`src/rtl/xorshift32.sv`:
```
// Registered 32-bit Marsaglia xorshift generator with seed load/scramble and
// on-demand advance; the state register never holds zero.
module xorshift32 #(
  parameter logic [31:0] RESET_SEED = 32'h0000_0001,
  parameter int          STEPS      = 1
) (
  input  logic        clk,
  input  logic        rst_n,
  input  logic [31:0] a,
  input  logic        load,
  input  logic        en,
  output logic [31:0] x,
  output logic        valid
);

  logic [31:0] state_q, state_d;
  logic        valid_q, valid_d;
  logic [31:0] seed_sel;

  function automatic logic [31:0] step_f(input logic [31:0] v);
    logic [31:0] t;
    t = v ^ (v << 13);
    t = t ^ (t >> 17);
    return t ^ (t << 5);
  endfunction

  // STEPS is clamped to the supported 1..4 range; unused stages fall away.
  function automatic logic [31:0] scramble(input logic [31:0] v);
    logic [31:0] r;
    r = v;
    for (int i = 0; i < 4; i++) begin
      if (i < STEPS || i == 0) r = step_f(r);
    end
    return r;
  endfunction

  always_comb begin
    seed_sel = (a == 32'd0) ? RESET_SEED : a;
    state_d  = state_q;
    valid_d  = valid_q;
    if (load) begin
      state_d = scramble(seed_sel);
      valid_d = 1'b1;
    end else if (en) begin
      state_d = scramble(state_q);
    end
  end

  always_ff @(posedge clk) begin
    if (!rst_n) begin
      state_q <= RESET_SEED;
      valid_q <= 1'b0;
    end else begin
      state_q <= state_d;
      valid_q <= valid_d;
    end
  end

  assign x     = state_q;
  assign valid = valid_q;

endmodule

```
`config.mk`:
```
export PLATFORM = ihp-sg13g2
export DESIGN_NAME = xorshift32
export DESIGN_NICKNAME = d
export VERILOG_FILES = /design/src/rtl/xorshift32.sv
export SDC_FILE = /design/constraint.sdc
export NUM_CORES = 1
export LEC_CHECK = 0
export ABC_CLOCK_PERIOD_IN_PS = 1000
export BUFFER_PORTS_ARGS = -buffer_cell sg13g2_buf_1
export CAP_MARGIN = 25
export CORE_AREA = 24 24 127 130
export DETAILED_ROUTE_END_ITERATION = 12
export DIE_AREA = 0 0 151 154
export PLACE_DENSITY = 0.78
export SLEW_MARGIN = 30
export SYNTH_ARGS = -nofsm -noshare
export SYNTH_HDL_FRONTEND = slang
export SYNTH_SLANG_ARGS = --single-unit
```
`constraint.sdc`:
```
create_clock -name clk -period 1 [get_ports clk]
set_input_delay 0.05 -clock clk [delete_from_list [all_inputs] [get_ports clk]]
set_output_delay 0.05 -clock clk [all_outputs]
set_load 0.01 [all_outputs]
```
==> results of run 1 <==
## registers in the layout (all words and copies together), names as in the netlist
name	cells
x	32
valid	1
## timing repair
item,4_1_cts,5_1_grt
resized for setup,24,27
hold endpoints to repair,0,0
setup buffers,12,9
pin swaps,40,32
endpoints found under the setup margin,23,28
## worst max-delay path by stage
| stage | cells after the start | start | to |
|---|---|---|---|
| finish | 7 | x[25]$_SDFFE_PN0P_ | x[13]$_SDFFE_PN0P_ |
| CTS | 8 | x[25]$_SDFFE_PN0P_ | x[30]$_SDFFE_PN0P_ |
| floorplan | 7 | x[12]$_SDFFE_PN0P_ | x[13]$_SDFFE_PN0P_ |
| global placement | 6 | x[24]$_SDFFE_PN0P_ | x[7]$_SDFFE_PN0P_ |
| global route | 7 | x[25]$_SDFFE_PN0P_ | x[13]$_SDFFE_PN0P_ |
| detailed placement | 7 | a[7] | x[13]$_SDFFE_PN0P_ |
## metal layers
layer   share of wire (%)  routed length [um]  global-route usage (%)
Metal2                 54                7336                   21.43
Metal3                 41                5507                   11.41
Metal5                  0                   0                       0
Metal4                5.5                 745                 0.09716
## per-stage QoR
| step | power, uW | util (%) | TNS [ps] | cells |
|---|---|---|---|---|
| floorplan | 4302 | - | -432.0 | 394 |
| global placement | 4980 | 66.29 | -649.0 | 560 |
| detailed placement | 5085 | 66.29 | -1339 | 560 |
| CTS | 5975 | 69.66 | -707.7 | 588 |
| global route | 6517 | 71.03 | -2899 | 596 |
| finish | 6137 | 71.03 | -1044 | 596 |
## cell usage in the layout (no fill, tap or decap), drive strengths merged
master,instances
a21o,1
a21oi,15
a221oi,1
and2,3
and3,1
buf,219
dfrbpq,33
inv,12
mux2,12
nand2,47
nand3,1
nand3b,1
nand4,3
nor2,35
nor3,3
nor4,8
o21ai,16
or2,9
tiehi,33
xnor2,109
xor2,34
## cell families after synthesis
| family | Yosys count |
|---|---|
| buf+inv | 29 |
| flops | 33 |
| other cells | 1 |
| mux | 12 |
| compound gates | 33 |
| simple gates | 111 |
| xor+xnor | 143 |
## final cells by class
| class | count | area [um^2] | area share, % |
|---|---|---|---|
| Inverter | 5 | 27.22 | 0.3655 |
| Clock buffer | 9 | 130.6 | 1.754 |
| Timing Repair Buffer | 210 | 1700 | 22.83 |
| Sequential cell | 33 | 1655 | 22.22 |
| Tie cell | 33 | 239.5 | 3.216 |
| Clock inverter | 7 | 38.10 | 0.5117 |
| Multi-Input combinational cell | 299 | 3656 | 49.10 |
## critical path: cells and delay by family (launching register included)
family | cells | cell delay (ps)
AO/OA/AOI/OAI | 2 | 220
XOR/XNOR | 3 | 360
buffers and inverters | 1 | 130
flip-flops | 1 | 200
AND/OR/NAND/NOR | 1 | 90
## power by group through the flow
stage               combinational, uW  sequential [uW]  clock, uW
floorplan                        1950             2360          0
global placement                 2710             2270          0
detailed placement               2810             2280          0
CTS                              2990             2260        719
global route                     3440             2300        774
finish                           3150             2280        708
==> impl_metrics.csv, run 1 <==
group,metric,value,unit
synthesis,yosysWarningCount,1,
worst_setup_path,rrSetupSlack,-120,ps
job,drv_cap,0,
synthesis,synth_comb_area_leader,"XOR/XNOR gates",
routing,wirelength,13590,um
global_routing,grt_max_degree,9,
routing,drc_errors,0,
synthesis,synth_seq_cells,33,
routing,drt-initial-drc-count,231,
global_routing,overflow,0,
place,placed_area,6949,um^2
synthesis,netlist_instances,362,
power_and_ir_drop,clkPwrFrac,11.5,%
synthesis,postSynthAreaPerCell,14.94,um^2
final_layout,nets,627,
floorplan,die_area,23250,um^2
cts,cts_sinks,33,
worst_setup_path,r2r_cells,7,
final_layout,diodes,0,
floorplan,rows,27,
sta,fmax,892.3,MHz
routing,drt.antenna.violating_nets,0,
worst_hold_path,holdCritStartpoint,"rst_n",
outcome,violations,"negative setup slack",
worst_setup_path,r2r-end,"x[13]$_SDFFE_PN0P_",
synthesis,synth_commonest_cells,"xnor2_1, nand2_1, nor2_1",
sta,finalWorstSetupSlack,-120.7,ps
synthesis,netlist.area_leader.share,29.90,%
final_layout,fin_area,7446,um^2
synthesis,synthFlopType,"dfrbpq_1",
worst_setup_path,cpPeakStageDelay,200,ps
worst_setup_path,cpMaxStageDelayCell,"dfrbpq_2",
place,place_congestion,0.5391,
global_routing,grt_pass1_vias,3121,
worst_hold_path,whs_path_depth,3,
sta,rsz0062_at_grt,"true",
worst_hold_path,holdPathEnd,"x[11]$_SDFFE_PN0P_",
final_layout,area.growth.synth_to_final,37.72,%
synthesis,synth_area_leaders,"dfrbpq_1, xnor2_1, xor2_1, nand2_1, nor2_1",
cts,clk_latency,230,ps
cts,clk_pin_slew_worst_paths,40,ps
worst_setup_path,crit_arrival,1210,ps
worst_setup_path,start_kind,"flop",
synthesis,yosysMostFrequentCell,"xnor2_1",
global_routing,antenna_found_initial,0,
place,pre_cts_ws,-132.2,ps
worst_setup_path,critical_path_class,"reg -> reg",
routing,routedWlPerCell,22.80,um
final_layout,drive_gt1_share,15.10,%
place,hpwl,11290,um
place,portBuffers,68,
power_and_ir_drop,p_sw,2055,uW
floorplan,ios,69,
worst_setup_path,cp_data_required_time,1090,ps
synthesis,synth-simple-area-share,17.99,%
worst_hold_path,min_path_type,"in -> reg",
synthesis,synth_compound_area_share,5.705,%
power_and_ir_drop,combPwrFrac,51.3,%
power_and_ir_drop,powerDensity,824.2,nW/um^2
floorplan,die_x,151,um
synthesis,synthMuxAreaShare,4.027,%
sta,timing_hold_violations_final,0,
power_and_ir_drop,p_leak,0.2344,uW
sta,drv_slew,0,
synthesis,synth_area_leader_cell,"dfrbpq_1",
sta,fin_skew,5.258,ps
sta,period_needed,1121,ps
cts,cts_max_level,3,
global_routing,grt_use_total,7.980,%
worst_setup_path,r2r-start,"x[25]$_SDFFE_PN0P_",
outcome,outcome,"finished, violations left",
routing,firstDrtPassIters,4,
worst_setup_path,endpoint_kind,"flop",
floorplan,nWellTaps,0,
global_routing,grt_pass1_wl,20500,um
synthesis,ys_seq_area_share,29.90,%
worst_setup_path,crit_path_max_fanout,2,
power_and_ir_drop,seqPwrFrac,37.2,%
sta,finalCritPeriodShare,112.1,%
cts,cts_tree,"done",
cts,clk_path_buf_depth,2,
synthesis,synth_xor_area_share,38.39,%
sta,worstMarginPinSlew,199.7,ps
sta,whs,117.9,ps
routing,viasPerCell,5.247,
power_and_ir_drop,swShare,33.49,%
worst_setup_path,crit_top_cell,"xnor2_1",
floorplan,die_height,154,um
worst_setup_path,crit_chain,"xnor2_1 -> buf_2 -> xor2_1 -> xnor2_1 -> a21o_1 -> a21oi_2 -> nor4_2",
power_and_ir_drop,ir_drop,11.29,mV
synthesis,synth_area,5407,um^2
cts,cts_made_buffers,9,
sta,drv_fanout,0,
routing,vias,3127,
cts,cts_hold_buf,0,
cts,root_buffer,"buf_4",
sta,slew_headroom,92.04,%
synthesis,synth.distinct_cells,22,
final_layout,n_fill_cell,513,
floorplan,initial_core_util,51.57,%
floorplan,core-area,10480,um^2
sta,setup_viol,24,
power_and_ir_drop,p_int,4082,uW
Note: power is estimated with default switching activity, not from simulation.
==> inputs of run 2 (changes only) <==
--- a/config.mk
+++ b/config.mk
@@ -11,7 +11,7 @@
 export CORE_AREA = 24 24 127 130
 export DETAILED_ROUTE_END_ITERATION = 12
 export DIE_AREA = 0 0 151 154
-export PLACE_DENSITY = 0.78
+export PLACE_DENSITY = 0.76
 export SLEW_MARGIN = 30
 export SYNTH_ARGS = -nofsm -noshare
 export SYNTH_HDL_FRONTEND = slang
==> run 2 against run 1 <==
Against the previous run: the run still ends with negative setup slack unresolved; cell count down 0.50%; global-route usage decreased by 0.35 points; critical path type unchanged; power decreased by 1.7%; via count is 5.2% lower; largest power group unchanged; utilization down 0.95 points; combinational power fell by 3%; setup slack improved by 48 ps; routed wire length shrank 5.8%; count of clock-buffer cells in the layout stayed put; maximum frequency increased by 4.4%; sequential power about the same.
==> impl_metrics.csv, run 2 (synthesis gave the netlist of run 1 again) <==
group,metric,value,unit
global_routing,grt_max_degree,9,
cts,cts_tree,"done",
power_and_ir_drop,powerDensity,821.6,nW/um^2
routing,drt.antenna.violating_nets,0,
cts,clk_path_buf_depth,2,
floorplan,die_x,151,um
worst_setup_path,crit_start,"x[18]$_SDFFE_PN0P_",
worst_setup_path,r2r-end,"x[14]$_SDFFE_PN0P_",
routing,drt-initial-drc-count,220,
sta,slew_headroom,92.42,%
sta,rsz0062_at_grt,"true",
worst_setup_path,r2r_cells,7,
routing,firstDrtPassIters,4,
sta,fin_skew,4.132,ps
cts,cts_made_buffers,9,
global_routing,overflow,0,
place,hpwl,10770,um
power_and_ir_drop,p_leak,0.2367,uW
worst_setup_path,endpoint,"x[14]$_SDFFE_PN0P_",
place,placed_area,6906,um^2
final_layout,diodes,0,
worst_setup_path,endpoint_kind,"flop",
power_and_ir_drop,ir_drop,8.209,mV
global_routing,grt_use_total,7.625,%
cts,cts_max_level,3,
worst_hold_path,min_path_type,"in -> reg",
sta,drv_fanout,0,
outcome,outcome,"finished, violations left",
worst_setup_path,crit_arrival,1180,ps
worst_setup_path,crit_path_max_fanout,2,
final_layout,mostFrequentLayoutCell,"buf_1",
floorplan,nWellTaps,0,
floorplan,ios,69,
place,portBuffers,68,
sta,setup_viol,17,
worst_setup_path,critical_path_class,"reg -> reg",
global_routing,antenna_found_initial,0,
floorplan,die_height,154,um
sta,worstMarginPinSlew,190.1,ps
cts,clk_latency,230,ps
routing,viasPerCell,4.997,
worst_setup_path,r2r-start,"x[18]$_SDFFE_PN0P_",
cts,root_buffer,"buf_4",
routing,routedWlPerCell,21.60,um
final_layout,fin_area,7347,um^2
sta,whs,93.98,ps
worst_setup_path,rrSetupSlack,-70,ps
floorplan,rows,27,
worst_setup_path,cp_data_required_time,1100,ps
floorplan,initial_core_util,51.57,%
floorplan,die_area,23250,um^2
cts,cts_sinks,33,
sta,drv_slew,0,
routing,vias,2963,
global_routing,grt_pass1_wl,19860,um
sta,finalCritPeriodShare,107.3,%
place,pre_cts_ws,-156.5,ps
floorplan,core-area,10480,um^2
sta,timing_hold_violations_final,0,
place,place_congestion,0.5358,
sta,fmax,931.8,MHz
cts,clk_pin_slew_worst_paths,40,ps
global_routing,grt_pass1_vias,3152,
final_layout,drive_gt1_share,13.83,%
sta,period_needed,1073,ps
routing,wirelength,12810,um
outcome,violations,"negative setup slack",
sta,finalWorstSetupSlack,-73.15,ps
sta,setup_tns,-627.7,ps
final_layout,final_cell_mix,"buf_1, xnor2_1, nand2_1",
final_layout,largest_register_ffs,32,
final_layout,nets,624,
final_layout,area.growth.synth_to_final,35.87,%
job,drv_cap,0,
routing,drc_errors,0,
worst_setup_path,start_kind,"flop",
run 2: changes by cell type in the layout (fill, tap and decap cells not counted), sizes merged:
cell	previous run	this run
buf	219	216
run 2: worst min path at each step:
stage,endpoint,startpoint,cells after the start
global placement,valid,valid$_SDFFE_PN0P_,1
detailed placement,valid,valid$_SDFFE_PN0P_,1
floorplan,x[5],x[5]$_SDFFE_PN0P_,0
CTS,x[29]$_SDFFE_PN0P_,rst_n,3
global route,x[24]$_SDFFE_PN0P_,rst_n,3
finish,x[24]$_SDFFE_PN0P_,rst_n,3
run 2: critical path, stage by stage, from the launching register on:
cell and delay, ps:
dfrbpq_2 200, xnor2_1 150, xnor2_1 150, buf_1 110, xnor2_1 90, nand2_1 70
xor2_1 100, a21oi_1 70
run 2: where the power goes:
part / switching [uW] / internal, uW
registers: 126 / 2150
clock network: 352 / 351
logic: 1500 / 1560
total: 1980 / 4060
run 2: cell type report:
cell class | instances | area (um^2)
multi-input combinational | 299 | 3634
timing repair buffer | 207 | 1622
fill | 526 | 3137
clock buffer | 9 | 130.6
clock inverter | 7 | 38.10
sequential | 33 | 1655
inverter | 5 | 27.22
tie | 33 | 239.5
run 2: timing repair:
item / 4_1_cts / 5_1_grt
setup buffers: 6 / 12
hold buffers: 0 / 0
resized for setup: 20 / 23
setup endpoints to repair: 20 / 26
pin swaps: 31 / 43
cloned: 0 / 0
run 2: per-layer routing:
layer / routed length [um] / global-route usage (%) / up-vias
Metal1: - / - / 1601
Metal2: 7132 / 19.67 / 1286
Metal3: 5325 / 11.56 / 76
Metal4: 349 / 0.07773 / 0
Metal5: 0 / 0 / -
run 2: per-stage QoR:
| stage | utilization, % | power, uW | std cells |
|---|---|---|---|
| finish | 70.08 | 6036 | 593 |
| global route | 70.08 | 6410 | 593 |
| CTS | 68.41 | 5859 | 581 |
| detailed placement | 65.87 | 5042 | 560 |
| global placement | 65.87 | 4966 | 560 |
| floorplan | - | 4302 | 394 |
==> inputs of run 3 (changes only) <==
--- a/config.mk
+++ b/config.mk
@@ -12,6 +12,7 @@
 export DETAILED_ROUTE_END_ITERATION = 12
 export DIE_AREA = 0 0 151 154
 export PLACE_DENSITY = 0.76
+export SETUP_SLACK_MARGIN = 0.02
 export SLEW_MARGIN = 30
 export SYNTH_ARGS = -nofsm -noshare
 export SYNTH_HDL_FRONTEND = slang
==> run 3 against run 2 <==
Against the previous run: the run still ends with negative setup slack unresolved; combinational power about the same; critical path type unchanged; critical path depth down 1; largest power group unchanged; count of clock-buffer cells in the layout unchanged; critical endpoint is now x[8]$_SDFFE_PN0P_; sequential share of layout area down 0.29 points; setup slack worse by 21 ps; sequential power about the same; via count up 4.4%.
==> impl_metrics.csv, run 3 (synthesis gave the netlist of run 1 again) <==
group,metric,value,unit
floorplan,ios,69,
outcome,outcome,"finished, violations left",
worst_hold_path,holdCritStartpoint,"rst_n",
global_routing,grt_pass1_vias,3197,
sta,setup_viol,20,
power_and_ir_drop,ir_drop,9.772,mV
sta,rsz0062_at_grt,"true",
floorplan,die_x,151,um
worst_setup_path,cp_data_required_time,1110,ps
floorplan,die_height,154,um
sta,period_needed,1094,ps
worst_setup_path,crit_chain,"xnor2_1 -> xor2_1 -> xnor2_1 -> nor2_2 -> mux2_1 -> a21oi_2",
final_layout,area.growth.synth_to_final,37.48,%
cts,cts_made_buffers,9,
routing,viasPerCell,5.171,
cts,clk_pin_slew_worst_paths,50,ps
worst_setup_path,cpPeakStageDelay,210,ps
floorplan,die_area,23250,um^2
cts,clk_path_buf_depth,2,
floorplan,rows,27,
routing,wirelength,13600,um
worst_setup_path,crit_path_max_fanout,3,
place,place_congestion,0.5527,
sta,drv_slew,0,
global_routing,grt_use_total,8.019,%
sta,slew_headroom,91.53,%
sta,worstMarginPinSlew,212.3,ps
place,placed_area,6973,um^2
floorplan,nWellTaps,0,
final_layout,nets,629,
floorplan,initial_core_util,51.57,%
final_layout,fin_area,7434,um^2
sta,finalCritPeriodShare,109.4,%
worst_hold_path,min_path_type,"in -> reg",
cts,clk_latency,230,ps
final_layout,mostFrequentLayoutCell,"buf_1",
sta,finalWorstSetupSlack,-94.47,ps
worst_setup_path,r2r-start,"x[12]$_SDFFE_PN0P_",
sta,drv_fanout,0,
global_routing,overflow,0,
worst_hold_path,whs_path_depth,3,
cts,cts_sinks,33,
worst_setup_path,crit_arrival,1210,ps
sta,setup_tns,-847.6,ps
place,portBuffers,68,
routing,drt.antenna.violating_nets,0,
worst_setup_path,crit_top_cell,"xnor2_1",
floorplan,core-area,10480,um^2
sta,fin_skew,7.829,ps
worst_setup_path,r2r-end,"x[8]$_SDFFE_PN0P_",
worst_setup_path,cp_num_buf_inv,0,
global_routing,grt_max_degree,9,
sta,timing_hold_violations_final,0,
power_and_ir_drop,p_leak,0.2406,uW
worst_setup_path,rrSetupSlack,-90,ps
final_layout,drive_gt1_share,13.71,%
place,hpwl,10830,um
cts,cts_tree,"done",
outcome,violations,"negative setup slack",
worst_setup_path,critical_path_class,"reg -> reg",
worst_setup_path,start_kind,"flop",
routing,routedWlPerCell,22.73,um
worst_setup_path,r2r_cells,6,
job,drv_cap,0,
worst_setup_path,endpoint_kind,"flop",
cts,root_buffer,"buf_4",
final_layout,final_cell_mix,"buf_1, xnor2_1, nand2_1",
routing,firstDrtPassIters,4,
global_routing,antenna_found_initial,0,
global_routing,grt_pass1_wl,20600,um
worst_hold_path,holdPathEnd,"x[25]$_SDFFE_PN0P_",
final_layout,largest_register_ffs,32,
final_layout,diodes,0,
cts,cts_max_level,3,
power_and_ir_drop,power,6074,uW
routing,drt-initial-drc-count,242,
routing,drc_errors,0,
sta,fmax,913.7,MHz
routing,vias,3092,
worst_setup_path,crit_family,"XOR/XNOR gates",
power_and_ir_drop,powerDensity,817.1,nW/um^2
worst_setup_path,cpMaxStageDelayCell,"dfrbpq_2",
## run 3: cell types whose count changed in the layout (fill, tap and decap cells not counted), sizes merged
cell,before,now
buf,216,221
## run 3: layer usage
metal / wire, um / up-vias / track usage (%)
Metal5: 0 / - / 0
Metal4: 895 / 2 / 0.3498
Metal3: 5563 / 128 / 12.18
Metal2: 7134 / 1347 / 20.38
Metal1: - / 1615 / -
## run 3: repair_timing
action                                  4_1_cts  5_1_grt
pin swaps                                    28       31
setup buffers                                 5       12
hold buffers                                  0        0
hold endpoints to repair                      0        0
endpoints found under the setup margin       24       30
gates resized for setup                      17       29
## run 3: tightest hold or removal path, stage by stage
cell and delay (ps):
buf_1 60, inv_1 100, nor2_1 60
## run 3: layout make-up
class,count,area (um^2)
flip-flops and latches,33,1653
tie cells,33,239.5
repair buffers,212,1691
inverters,5,27.22
clock inverters,7,38.10
clock buffers,9,130.6
fillers,487,3050
multi-input cells,299,3654
## run 3: how the worst max path moves through the flow
stage / end / cells past startpoint / slack, ps / startpoint
2_1_floorplan: x[13]$_SDFFE_PN0P_ / 7 / -70 / x[12]$_SDFFE_PN0P_
3_3_place_gp: x[13]$_SDFFE_PN0P_ / 7 / -80 / a[7]
3_5_place_dp: x[5]$_SDFFE_PN0P_ / 8 / -160 / a[15]
4_1_cts: x[11]$_SDFFE_PN0P_ / 7 / -70 / x[23]$_SDFFE_PN0P_
5_1_grt: x[30]$_SDFFE_PN0P_ / 7 / -170 / x[12]$_SDFFE_PN0P_
6_report: x[8]$_SDFFE_PN0P_ / 6 / -90 / x[12]$_SDFFE_PN0P_
## run 3: per-stage QoR
stage	utilization, %	instances	worst slack [ps]	hold WS, ps
after global routing	70.91	598	-165.1	67.83
after global placement	66.44	565	-76.10	303.9
after floorplan	-	394	-67.90	223.6
final	70.91	598	-94.47	63.72
after CTS	69.07	587	-68.43	74.97
after detailed placement	66.51	566	-160.2	306.2
## run 3: where the power goes
| group | switching (uW) | total [uW] | internal (uW) |
|---|---|---|---|
| clock | 358 | 708 | 351 |
| sequential | 137 | 2290 | 2150 |
| combinational | 1520 | 3080 | 1560 |
